--- config.mk ---
export PLATFORM = asap7
export DESIGN_NAME = spi_src_arbiter_flat
export DESIGN_NICKNAME = d
export VERILOG_FILES = /design/src/rtl/spi_src_arbiter_if.sv /design/src/rtl/spi_src_arbiter.sv /design/src/flat_wrapper.sv
export SDC_FILE = /design/constraint.sdc
export NUM_CORES = 1
export LEC_CHECK = 0
export ABC_CLOCK_PERIOD_IN_PS = 170
export BUFFER_PORTS_ARGS = -buffer_cell BUFx2_ASAP7_75t_R
export CAP_MARGIN = 0
export CORE_UTILIZATION = 23
export CORNER = BC
export DETAILED_ROUTE_END_ITERATION = 10
export PLACE_DENSITY = 0.5
export SLEW_MARGIN = 0
export SYNTH_ARGS = -nofsm -noshare
export SYNTH_HDL_FRONTEND = slang
export SYNTH_SLANG_ARGS = --single-unit
--- constraint.sdc ---
# times in ps, capacitances in fF
create_clock -name clk -period 170 [get_ports clk]
set_input_delay 8.5 -clock clk [delete_from_list [all_inputs] [get_ports clk]]
set_output_delay 8.5 -clock clk [all_outputs]
set_load 2 [all_outputs]
--- src/rtl/spi_src_arbiter_if.sv ---
// Shared SPI data-bus arbitration signals between the requesters/shifter and the arbiter.
interface spi_src_arbiter_if;
  logic [3:0] req;
  logic [3:0] last;
  logic       xfer_done;
  logic [1:0] sel;
  logic [3:0] grant;
  logic       busy;

  // Requester/shifter side
  modport master (
    output req,
    output last,
    output xfer_done,
    input  sel,
    input  grant,
    input  busy
  );

  // Arbiter side
  modport slave (
    input  req,
    input  last,
    input  xfer_done,
    output sel,
    output grant,
    output busy
  );
endinterface

--- src/rtl/spi_src_arbiter.sv ---
// Four-way round-robin arbiter for a shared SPI data bus with burst limiting.
// A grant lasts until the owner's last byte, MAX_BURST bytes, or the owner drops req;
// every release is followed by at least one idle (turnaround) cycle.
module spi_src_arbiter #(
  parameter int unsigned MAX_BURST = 4
) (
  input  logic              clk,
  input  logic              reset_n,
  spi_src_arbiter_if.slave  bus
);

  localparam logic [7:0] MaxBurst = 8'(MAX_BURST);

  typedef enum logic [0:0] {StIdle, StOwned} state_e;

  state_e     state_q, state_d;
  logic [1:0] sel_q, sel_d;     // doubles as the owner index while owned
  logic [1:0] ptr_q, ptr_d;
  logic [7:0] cnt_q, cnt_d;

  logic       any_req;
  logic [1:0] winner;
  logic [7:0] cnt_inc;
  logic       release_now;

  // Rotating-priority search: lowest offset from ptr wins (scan high to low, last hit wins)
  always_comb begin
    any_req = |bus.req;
    winner  = ptr_q;
    for (int i = 3; i >= 0; i--) begin
      if (bus.req[ptr_q + 2'(i)]) begin
        winner = ptr_q + 2'(i);
      end
    end
  end

  // Release on abort, on the owner's final byte, or when the burst limit is reached
  always_comb begin
    cnt_inc     = cnt_q + 8'd1;
    release_now = !bus.req[sel_q] ||
                  (bus.xfer_done && (bus.last[sel_q] || (cnt_inc == MaxBurst)));
  end

  // Next-state logic
  always_comb begin
    state_d = state_q;
    sel_d   = sel_q;
    ptr_d   = ptr_q;
    cnt_d   = cnt_q;
    unique case (state_q)
      StIdle: begin
        // xfer_done is ignored here; sel holds until a new grant
        if (any_req) begin
          state_d = StOwned;
          sel_d   = winner;
          cnt_d   = 8'd0;
        end
      end
      StOwned: begin
        if (bus.xfer_done) begin
          cnt_d = cnt_inc;
        end
        if (release_now) begin
          state_d = StIdle;
          ptr_d   = sel_q + 2'd1;
        end
      end
      default: begin
        state_d = StIdle;
      end
    endcase
  end

  // State registers with synchronous active-low reset
  always_ff @(posedge clk) begin
    if (!reset_n) begin
      state_q <= StIdle;
      sel_q   <= 2'd0;
      ptr_q   <= 2'd0;
      cnt_q   <= 8'd0;
    end else begin
      state_q <= state_d;
      sel_q   <= sel_d;
      ptr_q   <= ptr_d;
      cnt_q   <= cnt_d;
    end
  end

  // Outputs decoded straight from registered state
  always_comb begin
    bus.sel   = sel_q;
    bus.busy  = (state_q == StOwned);
    bus.grant = (state_q == StOwned) ? (4'b0001 << sel_q) : 4'b0000;
  end

endmodule
--- src/flat_wrapper.sv ---
// flat-port wrapper written by rule: the top's interface ports become plain ports
module spi_src_arbiter_flat 
#(
  parameter int unsigned MAX_BURST = 4
)
  (clk, reset_n, bus_req, bus_last, bus_xfer_done, bus_sel, bus_grant, bus_busy);
  spi_src_arbiter_if bus_i ();
  input  logic clk;
  input  logic reset_n;
  input wire logic [$bits(bus_i.req)-1:0] bus_req;
  input wire logic [$bits(bus_i.last)-1:0] bus_last;
  input wire logic [$bits(bus_i.xfer_done)-1:0] bus_xfer_done;
  output wire logic [$bits(bus_i.sel)-1:0] bus_sel;
  output wire logic [$bits(bus_i.grant)-1:0] bus_grant;
  output wire logic [$bits(bus_i.busy)-1:0] bus_busy;
  assign bus_i.req = bus_req;
  assign bus_i.last = bus_last;
  assign bus_i.xfer_done = bus_xfer_done;
  assign bus_sel = bus_i.sel;
  assign bus_grant = bus_i.grant;
  assign bus_busy = bus_i.busy;
  spi_src_arbiter #(.MAX_BURST(MAX_BURST)) u_core (.clk(clk), .reset_n(reset_n), .bus(bus_i));
endmodule
Word-level counts from Yosys, hierarchy flattened
Index checks and enable logic that the tools add are counted.

Add/sub/neg operators: 5. Order comparisons: 5. Eq/ne operators: 3. Shift operators: 1. Mux-type cells: 23. Bitwise operators: 1. Reductions and logical operators: 8.

Operators by type and width (number): 8-bit 2-to-1 mux (2); 8-bit case mux with 2 select lines (1); 2-bit by 3-bit less-than comparator with 1-bit output (second input constant) (5); 1-bit binary-select mux with 2-bit select (6); 8-bit by 1-bit adder with 8-bit output (second input constant) (1); 8-bit by 3-bit == test with 1-bit output (second input constant) (1); 1-bit 2-to-1 mux (8); 2-bit 2-to-1 mux (4); 2-bit AND reduction (3); 2-bit by 1-bit adder with 2-bit output (second input constant) (2); 2-bit adder (second input constant) (2); 4-bit 2-to-1 mux (1); 4-bit OR reduction (1); 1-bit by 2-bit << shifter with 4-bit output (first input constant) (1); 1-bit logical OR (2); 2-bit by 1-bit != test with 1-bit output (second input constant) (1); 2-bit != test (second input constant) (1); 1-bit case mux with 2 select lines (1); 1-bit logical AND (1); 1-bit logical NOT (1); 1-bit inverter (1).

Register bits: 13. Output and inout bits: 7.

Depth between registers and ports, before layout
Gate-level depths: netlist of the first run.

Word-level depth: 7. Depth in mapped cells: 6. Depth with buffers taken out: 5.

Worst setup path before layout of the first run
Ideal clock, no wire load.

Path kind: register to register. From: register u_core.cnt_q[2]. To: register u_core.ptr_q[1]. Setup time: 10.1 ps. Data arrival time: 186.5 ps. Required time: 159.9 ps. Setup slack: -26.6 ps. Cell stages (with the launch flop): 6. Buffers on the path: 0. Cell sequence: DFFHQNx1 > OR4x2 > OA211x2 > OA211x2 > OR4x1 > OA211x2.

Longest elaborated chain between the ends: 6.

RTL lines: start, declared (line spi_src_arbiter.sv:19) `logic [7:0] cnt_q, cnt_d;`; start signal, assigned (line spi_src_arbiter.sv:85) `cnt_q <= cnt_d;`; 8-bit by 1-bit adder with 8-bit output (line spi_src_arbiter.sv:39) `cnt_inc = cnt_q + 8'd1;`; 8-bit by 3-bit == test with 1-bit output (line spi_src_arbiter.sv:41) `(bus.xfer_done && (bus.last[sel_q] || (cnt_inc == MaxBurst)));`; 1-bit logical OR (line spi_src_arbiter.sv:41); 1-bit logical AND (line spi_src_arbiter.sv:41); 1-bit logical OR (line spi_src_arbiter.sv:40) `release_now = !bus.req[sel_q] ||`; 2-bit AND reduction (no source line); end signal, assigned (line spi_src_arbiter.sv:84) `ptr_q <= ptr_d;`; end, declared (line spi_src_arbiter.sv:18) `logic [1:0] ptr_q, ptr_d;`.

No other way between the ends. A chain may end at the register's enable or synchronous reset.

Final worst setup path of the first run
From: register u_core.cnt_q[0]. To: register u_core.ptr_q[0].

Same word-level chain as after synthesis.

==> results of run 1 <==
area by class of cell:
type	instances	area (um2)	area share [%]
Multi-Input combinational cell	78	8.31	47.2
Tap cell	54	1.57	8.95
Clock buffer	4	0.292	1.66
Timing Repair Buffer	35	2.95	16.7
Sequential cell	13	3.79	21.5
Inverter	15	0.685	3.89
routing by layer:
layer	GRT usage (%)	share of wire (%)	vias to the layer above
M7	0	0	-
M6	0	0	0
M5	0.768	2.3	0
M4	1.33	5.7	10
M3	9.33	49	49
M2	8.97	43	580
M1	-	-	467
power breakdown:
group	switching (mW)	total, mW	internal (mW)
sequential	0.00970	0.140	0.130
clock	0.0390	0.0704	0.0313
combinational	0.0695	0.150	0.0804
total	0.118	0.360	0.242
metrics by stage:
| step | setup TNS (ps) | power [mW] | hold slack (ps) | instances |
|---|---|---|---|---|
| 2_1_floorplan | -64.8 | 0.245 | 12.3 | 109 |
| 3_3_place_gp | -33.7 | 0.290 | 34.4 | 191 |
| 3_5_place_dp | -44.5 | 0.291 | 34.3 | 191 |
| 4_1_cts | -5.20 | 0.361 | 7.04 | 198 |
| 5_1_grt | -9.47 | 0.372 | 6.93 | 199 |
| 6_report | -4.53 | 0.360 | 7.75 | 199 |
cells by family (layout without fill, tap and decap cells):
group                     Yosys count  after routing  synth area share, %
and+or+nand+nor                    41             41                 29.9
AOI/OAI and AO/OA                  36             36                 32.7
buffers and inverters              18             54                 6.95
DFF                                13             13                 29.1
xor gates and xnor gates            1              1                 1.23
worst reg2reg max path: cells and delay by family (launching register included):
family / cells / stage delay (ps)
compound gates: 3 / 74
flops: 1 / 40
simple gates: 2 / 60
cell usage in the layout, fill, tap and decap left out, drive strengths merged:
cell / netlist / routed
AND2: 4 / 4
AND3: 10 / 10
AND4: 2 / 2
AO21: 5 / 5
AO211: 1 / 1
AO22: 3 / 3
AO221: 1 / 1
AO222: 1 / 1
AO32: 1 / 1
AOI21: 3 / 3
AOI211: 1 / 1
BUF: 3 / 39
DFFHQN: 13 / 13
INV: 15 / 15
NAND2: 7 / 7
NOR2: 2 / 2
NOR3: 2 / 2
OA21: 7 / 7
OA211: 10 / 10
OAI21: 3 / 3
OR2: 6 / 6
OR3: 3 / 3
OR4: 5 / 5
XOR2: 1 / 1
repair_timing:
| action | 4_1_cts | 5_1_grt |
|---|---|---|
| hold endpoints to repair | 1 | 0 |
| setup endpoints to repair | 5 | 6 |
| setup buffers | 2 | 1 |
| resized for setup | 0 | 1 |
| hold buffers | 1 | 0 |
| pin swaps | 3 | 3 |
worst max-delay path by stage:
stage / start / end / cells past startpoint
5_1_grt: u_core.cnt_q[3]$_SDFFE_PN0P_ / u_core.ptr_q[1]$_SDFFE_PN0P_ / 5
3_5_place_dp: u_core.cnt_q[0]$_SDFFE_PN0P_ / u_core.ptr_q[1]$_SDFFE_PN0P_ / 5
3_3_place_gp: u_core.cnt_q[0]$_SDFFE_PN0P_ / u_core.ptr_q[1]$_SDFFE_PN0P_ / 5
6_report: u_core.cnt_q[0]$_SDFFE_PN0P_ / u_core.ptr_q[0]$_SDFFE_PN0P_ / 5
2_1_floorplan: u_core.cnt_q[2]$_SDFFE_PN0P_ / u_core.ptr_q[1]$_SDFFE_PN0P_ / 5
4_1_cts: u_core.cnt_q[2]$_SDFFE_PN0P_ / u_core.ptr_q[0]$_SDFFE_PN0P_ / 5
registers in the layout, summed over array words and instances, names as in the netlist:
| name | cells |
|---|---|
| u_core.cnt_q | 8 |
| u_core.bus.sel | 2 |
| u_core.ptr_q | 2 |
| u_core.bus.busy | 1 |
cell usage after synthesis, types with 4 or more instances:
cell type,instances,area (um2)
OR4x1,4,0.408
AND2x2,4,0.350
OA211x2,10,1.17
OA21x2,7,0.714
DFFHQNx1,13,3.79
OR2x2,5,0.437
AO21x1,5,0.437
INVx1,13,0.569
NAND2x1,7,0.612
AND3x1,10,0.875
==> results.json, run 1 <==
{
  "cp-end-kind": "register",
  "grt_overflow_total": 0,
  "dieHeight_um": 9.52,
  "area_growth_pct": 35.3,
  "utilization_pct": 32.4,
  "dr_wl_m3_um": 146,
  "r2r_setup_slack_ps": -2,
  "cts_sinks": 13,
  "power_density_nw_per_um2": 20400,
  "hold_viol": 0,
  "drive_gt1_share_pct": 50.3,
  "design_area_um2": 17.6,
  "worstSetupPathType": "register to register",
  "place_hpwl_um": 238,
  "setup.worst_path.start_class": "register",
  "core_um2": 54.3,
  "drc_errors": 0,
  "cp_slowest_stage_delay_ps": 40,
  "cts_made_buffers": 3,
  "tightest_slew_ps": 53.1,
  "synth_cell_type_count": 28,
  "cp_top_family": "compound AO/OA/AOI/OAI gates",
  "dp_slack_ps": -15.9,
  "initial_core_util_pct": 23.9,
  "ys_ff_latch": 13,
  "avgSynthCellArea_um2": 0.119,
  "worst_hold_path_type": "input port to register",
  "ioPinCount": 18,
  "grt_pass1_vias": 1152,
  "syn_inst": 109,
  "period_needed_ps": 172,
  "wl_m2_um": 127,
  "grt_max_degree": 12,
  "grt_pass1_wl_um": 494,
  "drt_iter0_markers": 28,
  "cts_max_level": 1,
  "max_cap_viol_count": 0,
  "syn_area_um2": 13.0,
  "dieWidth_um": 9.52,
  "tritoncts": "done",
  "syn-num-nets": 120,
  "root_buffer": "BUFx2",
  "critPathMaxFanout": 3,
  "setup_ws_ps": -2.32,
  "synth_ff_type": "DFFHQNx1",
  "r2r-end": "u_core.ptr_q[0]$_SDFFE_PN0P_",
  "viasPerCell": 5.56,
  "clkLatencyLatePin_ps": 31,
  "drt_wl_total_um": 298,
  "antenna_cells": 0,
  "grt.total_usage_pct": 4.25,
  "maxSlewViolCount": 0,
  "vias": 1106,
  "cp.arrival_ps": 204,
  "clock_skew_ps": 1.61,
  "nNetsFinal": 157,
  "rows": 27,
  "rsz0062_at_grt": "true",
  "crit_slowest_cell": "DFFHQNx1",
  "whs_path_depth": 3,
  "path_clk_slew_ps": 18,
  "min_from": "bus_xfer_done",
  "setup_viol": 2,
  "cellLeakagePower_nw": 11.7,
  "routedWlPerCell_um": 1.50,
  "violations": "setup timing",
  "antenna_left": 0,
  "dr.pass1.iters": 4,
  "io_buffers": 17,
  "ys_warn_count": 1,
  "status": "finished, violations left",
  "peakVddDrop_uv": 3260,
  "routed-wl-m4_um": 17,
  "die_area_um2": 90.6,
  "yosysSeqAreaShare_pct": 29.1,
  "nFillCells": 272,
  "path_cells": "OR4x2 > OA211x2 > OA211x2 > OR4x1 > OA211x2",
  "fmax_ghz": 5.80,
  "clock_path_buffers": 2,
  "crit_top_cell": "OA211x2",
  "timing.rr.start": "u_core.cnt_q[0]$_SDFFE_PN0P_",
  "crit_buf_inv": 0,
  "synthArstFlopShare_pct": 0,
  "fin_crit_sh_pct": 101,
  "worstRegToRegCells": 5,
  "placed_area_um2": 16.9,
  "slew_headroom_pct": 83.4,
  "routabilityCongestion": 0.517,
  "hold_path_end": "u_core.cnt_q[0]$_SDFFE_PN0P_",
  "required_ps": 202
}
No activity file was read; power rests on OpenSTA's default activity.
==> run 2: changes to the inputs <==
BUFFER_PORTS_ARGS = not set   (was -buffer_cell BUFx2_ASAP7_75t_R)
DONT_BUFFER_PORTS = 1   (was not set)
PLACE_DENSITY = 0.47   (was 0.5)
SETUP_SLACK_MARGIN = 30.0   (was not set)
SLEW_MARGIN = 20   (was 0)
==> run 2 against run 1 <==
Net effect:
- the flow still finishes with violations (setup timing)
- clock-buffer cell count unchanged
- clock power about the same
- die area unchanged
- setup slack got worse by 0.065 ps
- sequential cell count unchanged
- wire length decreased by 8.1%
- core utilization decreased by 0.59 points
- total power increased by 0.60%
- worst hold slack got worse by 1.2 ps
- register-to-register slack about the same
- combinational power about the same
==> results.json, run 2 (synthesis gave the netlist of run 1 again) <==
{
  "status": "finished, violations left",
  "violations": "setup timing",
  "fmax_ghz": 5.80,
  "final_cells": 186,
  "place_hpwl_um": 215,
  "clkLatencyLatePin_ps": 31,
  "crit_start": "u_core.cnt_q[3]$_SDFFE_PN0P_",
  "cts_sinks": 13,
  "drt_iter0_markers": 22,
  "area_growth_pct": 32.9,
  "cts_made_buffers": 3,
  "crit_slowest_cell": "DFFHQNx1",
  "drive_gt1_share_pct": 51.5,
  "drc_errors": 0,
  "io_buffers": 0,
  "dr_wl_m3_um": 126,
  "routed-wl-m4_um": 24,
  "period_needed_ps": 172,
  "p_switching_uw": 117,
  "power_density_nw_per_um2": 21000,
  "worstSetupPathType": "register to register",
  "nNetsFinal": 144,
  "wl_m2_um": 109,
  "max_cap_viol_count": 0,
  "p_int_uw": 245,
  "cts_max_level": 1,
  "antenna_cells": 0,
  "peakVddDrop_uv": 3400,
  "dp_slack_ps": -8.10,
  "antenna_left": 0,
  "worst_hold_path_type": "input port to register",
  "maxSlewViolCount": 0,
  "power.share.combinational_pct": 41.9,
  "rsz0062_at_grt": "true",
  "grt.total_usage_pct": 3.82,
  "root_buffer": "BUFx2",
  "setup.worst_path.start_class": "register",
  "switching_share_pct": 32.4,
  "critPathMaxFanout": 3,
  "regMostFlops": "u_core.cnt_q",
  "path_clk_slew_ps": 18,
  "final_cell_mix": "BUFx3, DFFHQNx1, INVx1",
  "largest_reg_flops": 8,
  "slew_headroom_pct": 89.2,
  "core_um2": 54.3,
  "hold_viol": 0,
  "required_ps": 200,
  "grt_overflow_total": 0,
  "routabilityCongestion": 0.496,
  "tritoncts": "done",
  "dieHeight_um": 9.52,
  "layout_commonest_cell": "BUFx3",
  "setup_ws_ps": -2.38,
  "min_from": "bus_req[0]",
  "grt_pass1_vias": 1051,
  "die_area_um2": 90.6,
  "drt_wl_total_um": 274,
  "vias": 1115,
  "clock_skew_ps": 1.95,
  "tightest_slew_ps": 34.4,
  "path_cells": "OR4x2 > OA211x2 > OA211x2 > OR4x1 > OA211x2",
  "grt_max_degree": 12,
  "clock_path_buffers": 2,
  "ioPinCount": 18,
  "initial_core_util_pct": 23.9,
  "cellLeakagePower_nw": 11.8,
  "timing.rr.start": "u_core.cnt_q[3]$_SDFFE_PN0P_",
  "cp_slowest_stage_delay_ps": 40,
  "dr.pass1.iters": 4,
  "r2r_setup_slack_ps": -2,
  "cp-end-kind": "register",
  "power_frac_seq_pct": 38.7,
  "viasPerCell": 5.99,
  "clockPowerShare_pct": 19.4,
  "nFillCells": 258,
  "rows": 27,
  "cp.arrival_ps": 202,
  "cp_top_family": "compound AO/OA/AOI/OAI gates",
  "routedWlPerCell_um": 1.47,
  "hold-worst-slack_ps": 6.59,
  "crit_buf_inv": 0,
  "grt_pass1_wl_um": 441,
  "fin_crit_sh_pct": 101,
  "setup_viol": 2,
  "crit_top_cell": "OA211x2",
  "dpl.cell_count": 177,
  "dieWidth_um": 9.52
}
[run 2: cell types whose count changed in the layout (fill, tap and decap cells not counted), sizes merged]
cell,change
BUF,-13
[run 2: routing by layer]
| layer | global-route usage (%) | up-vias | share of wire, % |
|---|---|---|---|
| M4 | 1.79 | 15 | 8.8 |
| M5 | 0.960 | 0 | 4.7 |
| M6 | 0 | 0 | 0 |
| M7 | 0 | - | 0 |
| M1 | - | 441 | - |
| M3 | 7.52 | 59 | 46 |
| M2 | 8.29 | 600 | 40 |
[run 2: timing repair]
item,in CTS,in global routing
gates resized for setup,9,2
hold buffers,3,0
hold endpoints to repair,13,0
endpoints found under the setup margin,14,16
pin swaps,10,6
setup buffers,2,0
[run 2: layout make-up]
class	count	area, um2	area share, %
Multi-Input combinational cell	78	8.78	50.8
Timing Repair Buffer	22	2.11	12.2
Tap cell	54	1.57	9.11
Inverter	15	0.714	4.14
Clock buffer	4	0.292	1.69
Sequential cell	13	3.81	22.0
[run 2: worst min-delay path, stage by stage]
cell and delay, ps:
OAI21x1 4, AO32x1 16, OA211x2 21
[run 2: worst paths after layout]
path | endpoint | depth (start not counted)
worst max register to register | u_core.ptr_q[0]$_SDFFE_PN0P_ | 5
worst min register to register | u_core.cnt_q[7]$_SDFFE_PN0P_ | 2
worst min-delay path | u_core.bus.sel[1]$_SDFFE_PN0P_ | 3
worst max-delay path | u_core.ptr_q[0]$_SDFFE_PN0P_ | 5
[run 2: power groups by stage]
stage               Combinational, mW  Sequential, mW  Clock, mW
floorplan                       0.106           0.142          0
global placement                0.133           0.143          0
detailed placement              0.133           0.144          0
CTS                             0.152           0.140     0.0715
global route                    0.158           0.141     0.0758
finish                          0.152           0.140     0.0701
[run 2: per-stage QoR]
stage | util, % | instance area [um2] | TNS (ps) | power, mW
final | 31.8 | 17.3 | -3.98 | 0.362
after global routing | 31.8 | 17.3 | -14.3 | 0.374
after CTS | 31.7 | 17.2 | -3.58 | 0.364
after detailed placement | 29.5 | 16.0 | -19.3 | 0.276
after global placement | 29.5 | 16.0 | -15.9 | 0.276
after floorplan | - | 13.1 | -64.8 | 0.248
==> run 3: changes to the inputs <==
MAX_ROUTING_LAYER = M5   (was not set)
PLACE_DENSITY = 0.52   (was 0.47)
==> run 3 against run 2 <==
Net effect:
- the flow still finishes with violations (setup timing)
- combinational power about the same
- global-route usage increased by 1.3 points
- sequential share of layout area about the same
- core utilization up 0.054 points
- non-clock buffer count increased by 5
- setup slack better by 0.29 ps
- critical path depth increased by 1
- first-iteration DRC count down 41%
- total power increased by 0.31%
- final area increased by 0.17%
- sequential power about the same
- wire length up 3.3%
- critical path type unchanged
- largest cell class unchanged
==> results.json, run 3 (synthesis gave the netlist of run 1 again) <==
{
  "grt.total_usage_pct": 5.14,
  "clkLatencyLatePin_ps": 31,
  "grt_pass1_wl_um": 463,
  "drt_iter0_markers": 13,
  "place_hpwl_um": 218,
  "period_needed_ps": 172,
  "dr.pass1.iters": 3,
  "grt_pass1_vias": 1025,
  "routedWlPerCell_um": 1.48,
  "tritoncts": "done",
  "routabilityCongestion": 0.557,
  "cts_sinks": 13,
  "dieWidth_um": 9.52,
  "design_area_um2": 17.3,
  "clock_path_buffers": 2,
  "largest_reg_flops": 8,
  "antenna_cells": 0,
  "io_buffers": 0,
  "slew_headroom_pct": 89.4,
  "violations": "setup timing",
  "status": "finished, violations left",
  "root_buffer": "BUFx2",
  "drt_wl_total_um": 283,
  "dieHeight_um": 9.52,
  "crit_slowest_cell": "DFFHQNx2",
  "critPathMaxFanout": 6,
  "utilization_pct": 31.9,
  "initial_core_util_pct": 23.9,
  "ioPinCount": 18,
  "regMostFlops": "u_core.cnt_q",
  "path_cells": "BUFx6f > NAND2x1 > OA211x2 > OA21x2 > OR4x1 > OA211x2",
  "layout_commonest_cell": "BUFx3",
  "power_density_nw_per_um2": 21000,
  "rows": 27,
  "placed_area_um2": 15.8,
  "max_cap_viol_count": 0,
  "fmax_ghz": 5.81,
  "final_cell_mix": "BUFx3, DFFHQNx1, INVx1",
  "cellLeakagePower_nw": 11.9,
  "antenna_left": 0,
  "path_clk_slew_ps": 17,
  "crit_top_cell": "OA211x2",
  "grt_max_degree": 12,
  "cp_slowest_stage_delay_ps": 51,
  "grt_overflow_total": 0,
  "rsz0062_at_grt": "true",
  "tns_ps": -4.13,
  "worst_hold_path_type": "input port to register",
  "area_growth_pct": 33.1,
  "maxSlewViolCount": 0,
  "setup_ws_ps": -2.09,
  "nNetsFinal": 149,
  "cp.arrival_ps": 203,
  "dp_slack_ps": -13.5,
  "fin_crit_sh_pct": 101,
  "peakVddDrop_uv": 3340,
  "cp_top_family": "compound AO/OA/AOI/OAI gates",
  "cts_max_level": 1,
  "cp-end-kind": "register",
  "hold_viol": 0,
  "clock_skew_ps": 1.99,
  "nFillCells": 266,
  "worstSetupPathType": "register to register",
  "die_area_um2": 90.6,
  "tightest_slew_ps": 34.0,
  "required_ps": 201,
  "viasPerCell": 5.92,
  "crit_buf_inv": 1,
  "setup_viol": 2,
  "vias": 1131,
  "drc_errors": 0,
  "drive_gt1_share_pct": 51.1,
  "cts_made_buffers": 3,
  "setup.worst_path.start_class": "register",
  "core_um2": 54.3
}
run 3: metrics by stage:
step	hold WS (ps)	power (mW)	instances
after floorplan	12.3	0.248	109
after global placement	8.98	0.274	175
after detailed placement	9.09	0.275	175
after CTS	2.53	0.352	186
after global routing	3.21	0.375	191
final	3.69	0.363	191
run 3: worst register-to-register path, delay by kind of cell, from the launching register on:
kind	cells	stage delay (ps)
buffers and inverters	1	18
AND/OR/NAND/NOR	2	32
AO/OA/AOI/OAI	3	71
flip-flops	1	51
run 3: path summary, 6_finish.rpt:
check	slack [ps]	depth (start not counted)	to	startpoint
max	-2	6	u_core.ptr_q[0]$_SDFFE_PN0P_	u_core.bus.sel[0]$_SDFFE_PN0P_
min	4	3	u_core.cnt_q[0]$_SDFFE_PN0P_	bus_xfer_done
max reg2reg	-2	6	u_core.ptr_q[0]$_SDFFE_PN0P_	u_core.bus.sel[0]$_SDFFE_PN0P_
min reg2reg	52	2	u_core.cnt_q[7]$_SDFFE_PN0P_	u_core.cnt_q[7]$_SDFFE_PN0P_
run 3: per-layer routing:
metal | vias up | global-route usage (%) | wire (um)
M5 | 0 | 0.480 | 10
M6 | 0 | - | 0
M3 | 71 | 7.66 | 134
M7 | - | - | 0
M4 | 14 | 1.84 | 27
M2 | 595 | 9.14 | 111
M1 | 451 | - | -
run 3: area by class of cell:
class / count / area [um2] / area share, %
Inverter: 15 / 0.714 / 4.13
Multi-Input combinational cell: 78 / 8.49 / 49.0
Clock buffer: 4 / 0.292 / 1.68
Tap cell: 54 / 1.57 / 9.10
Sequential cell: 13 / 3.81 / 22.0
Timing Repair Buffer: 27 / 2.43 / 14.1
run 3: repair_timing:
action                                 4_1_cts  5_1_grt
setup endpoints to repair                   12       13
gates resized for setup                      6        0
pin swaps                                    8        7
hold buffers                                 3        0
cloned                                       0        0
setup buffers                                4        5
endpoints found under the hold margin       13        0
run 3: power breakdown:
group | switching, mW | internal (mW)
clock network | 0.0390 | 0.0313
logic | 0.0673 | 0.0843
registers | 0.0108 | 0.130
total | 0.117 | 0.246
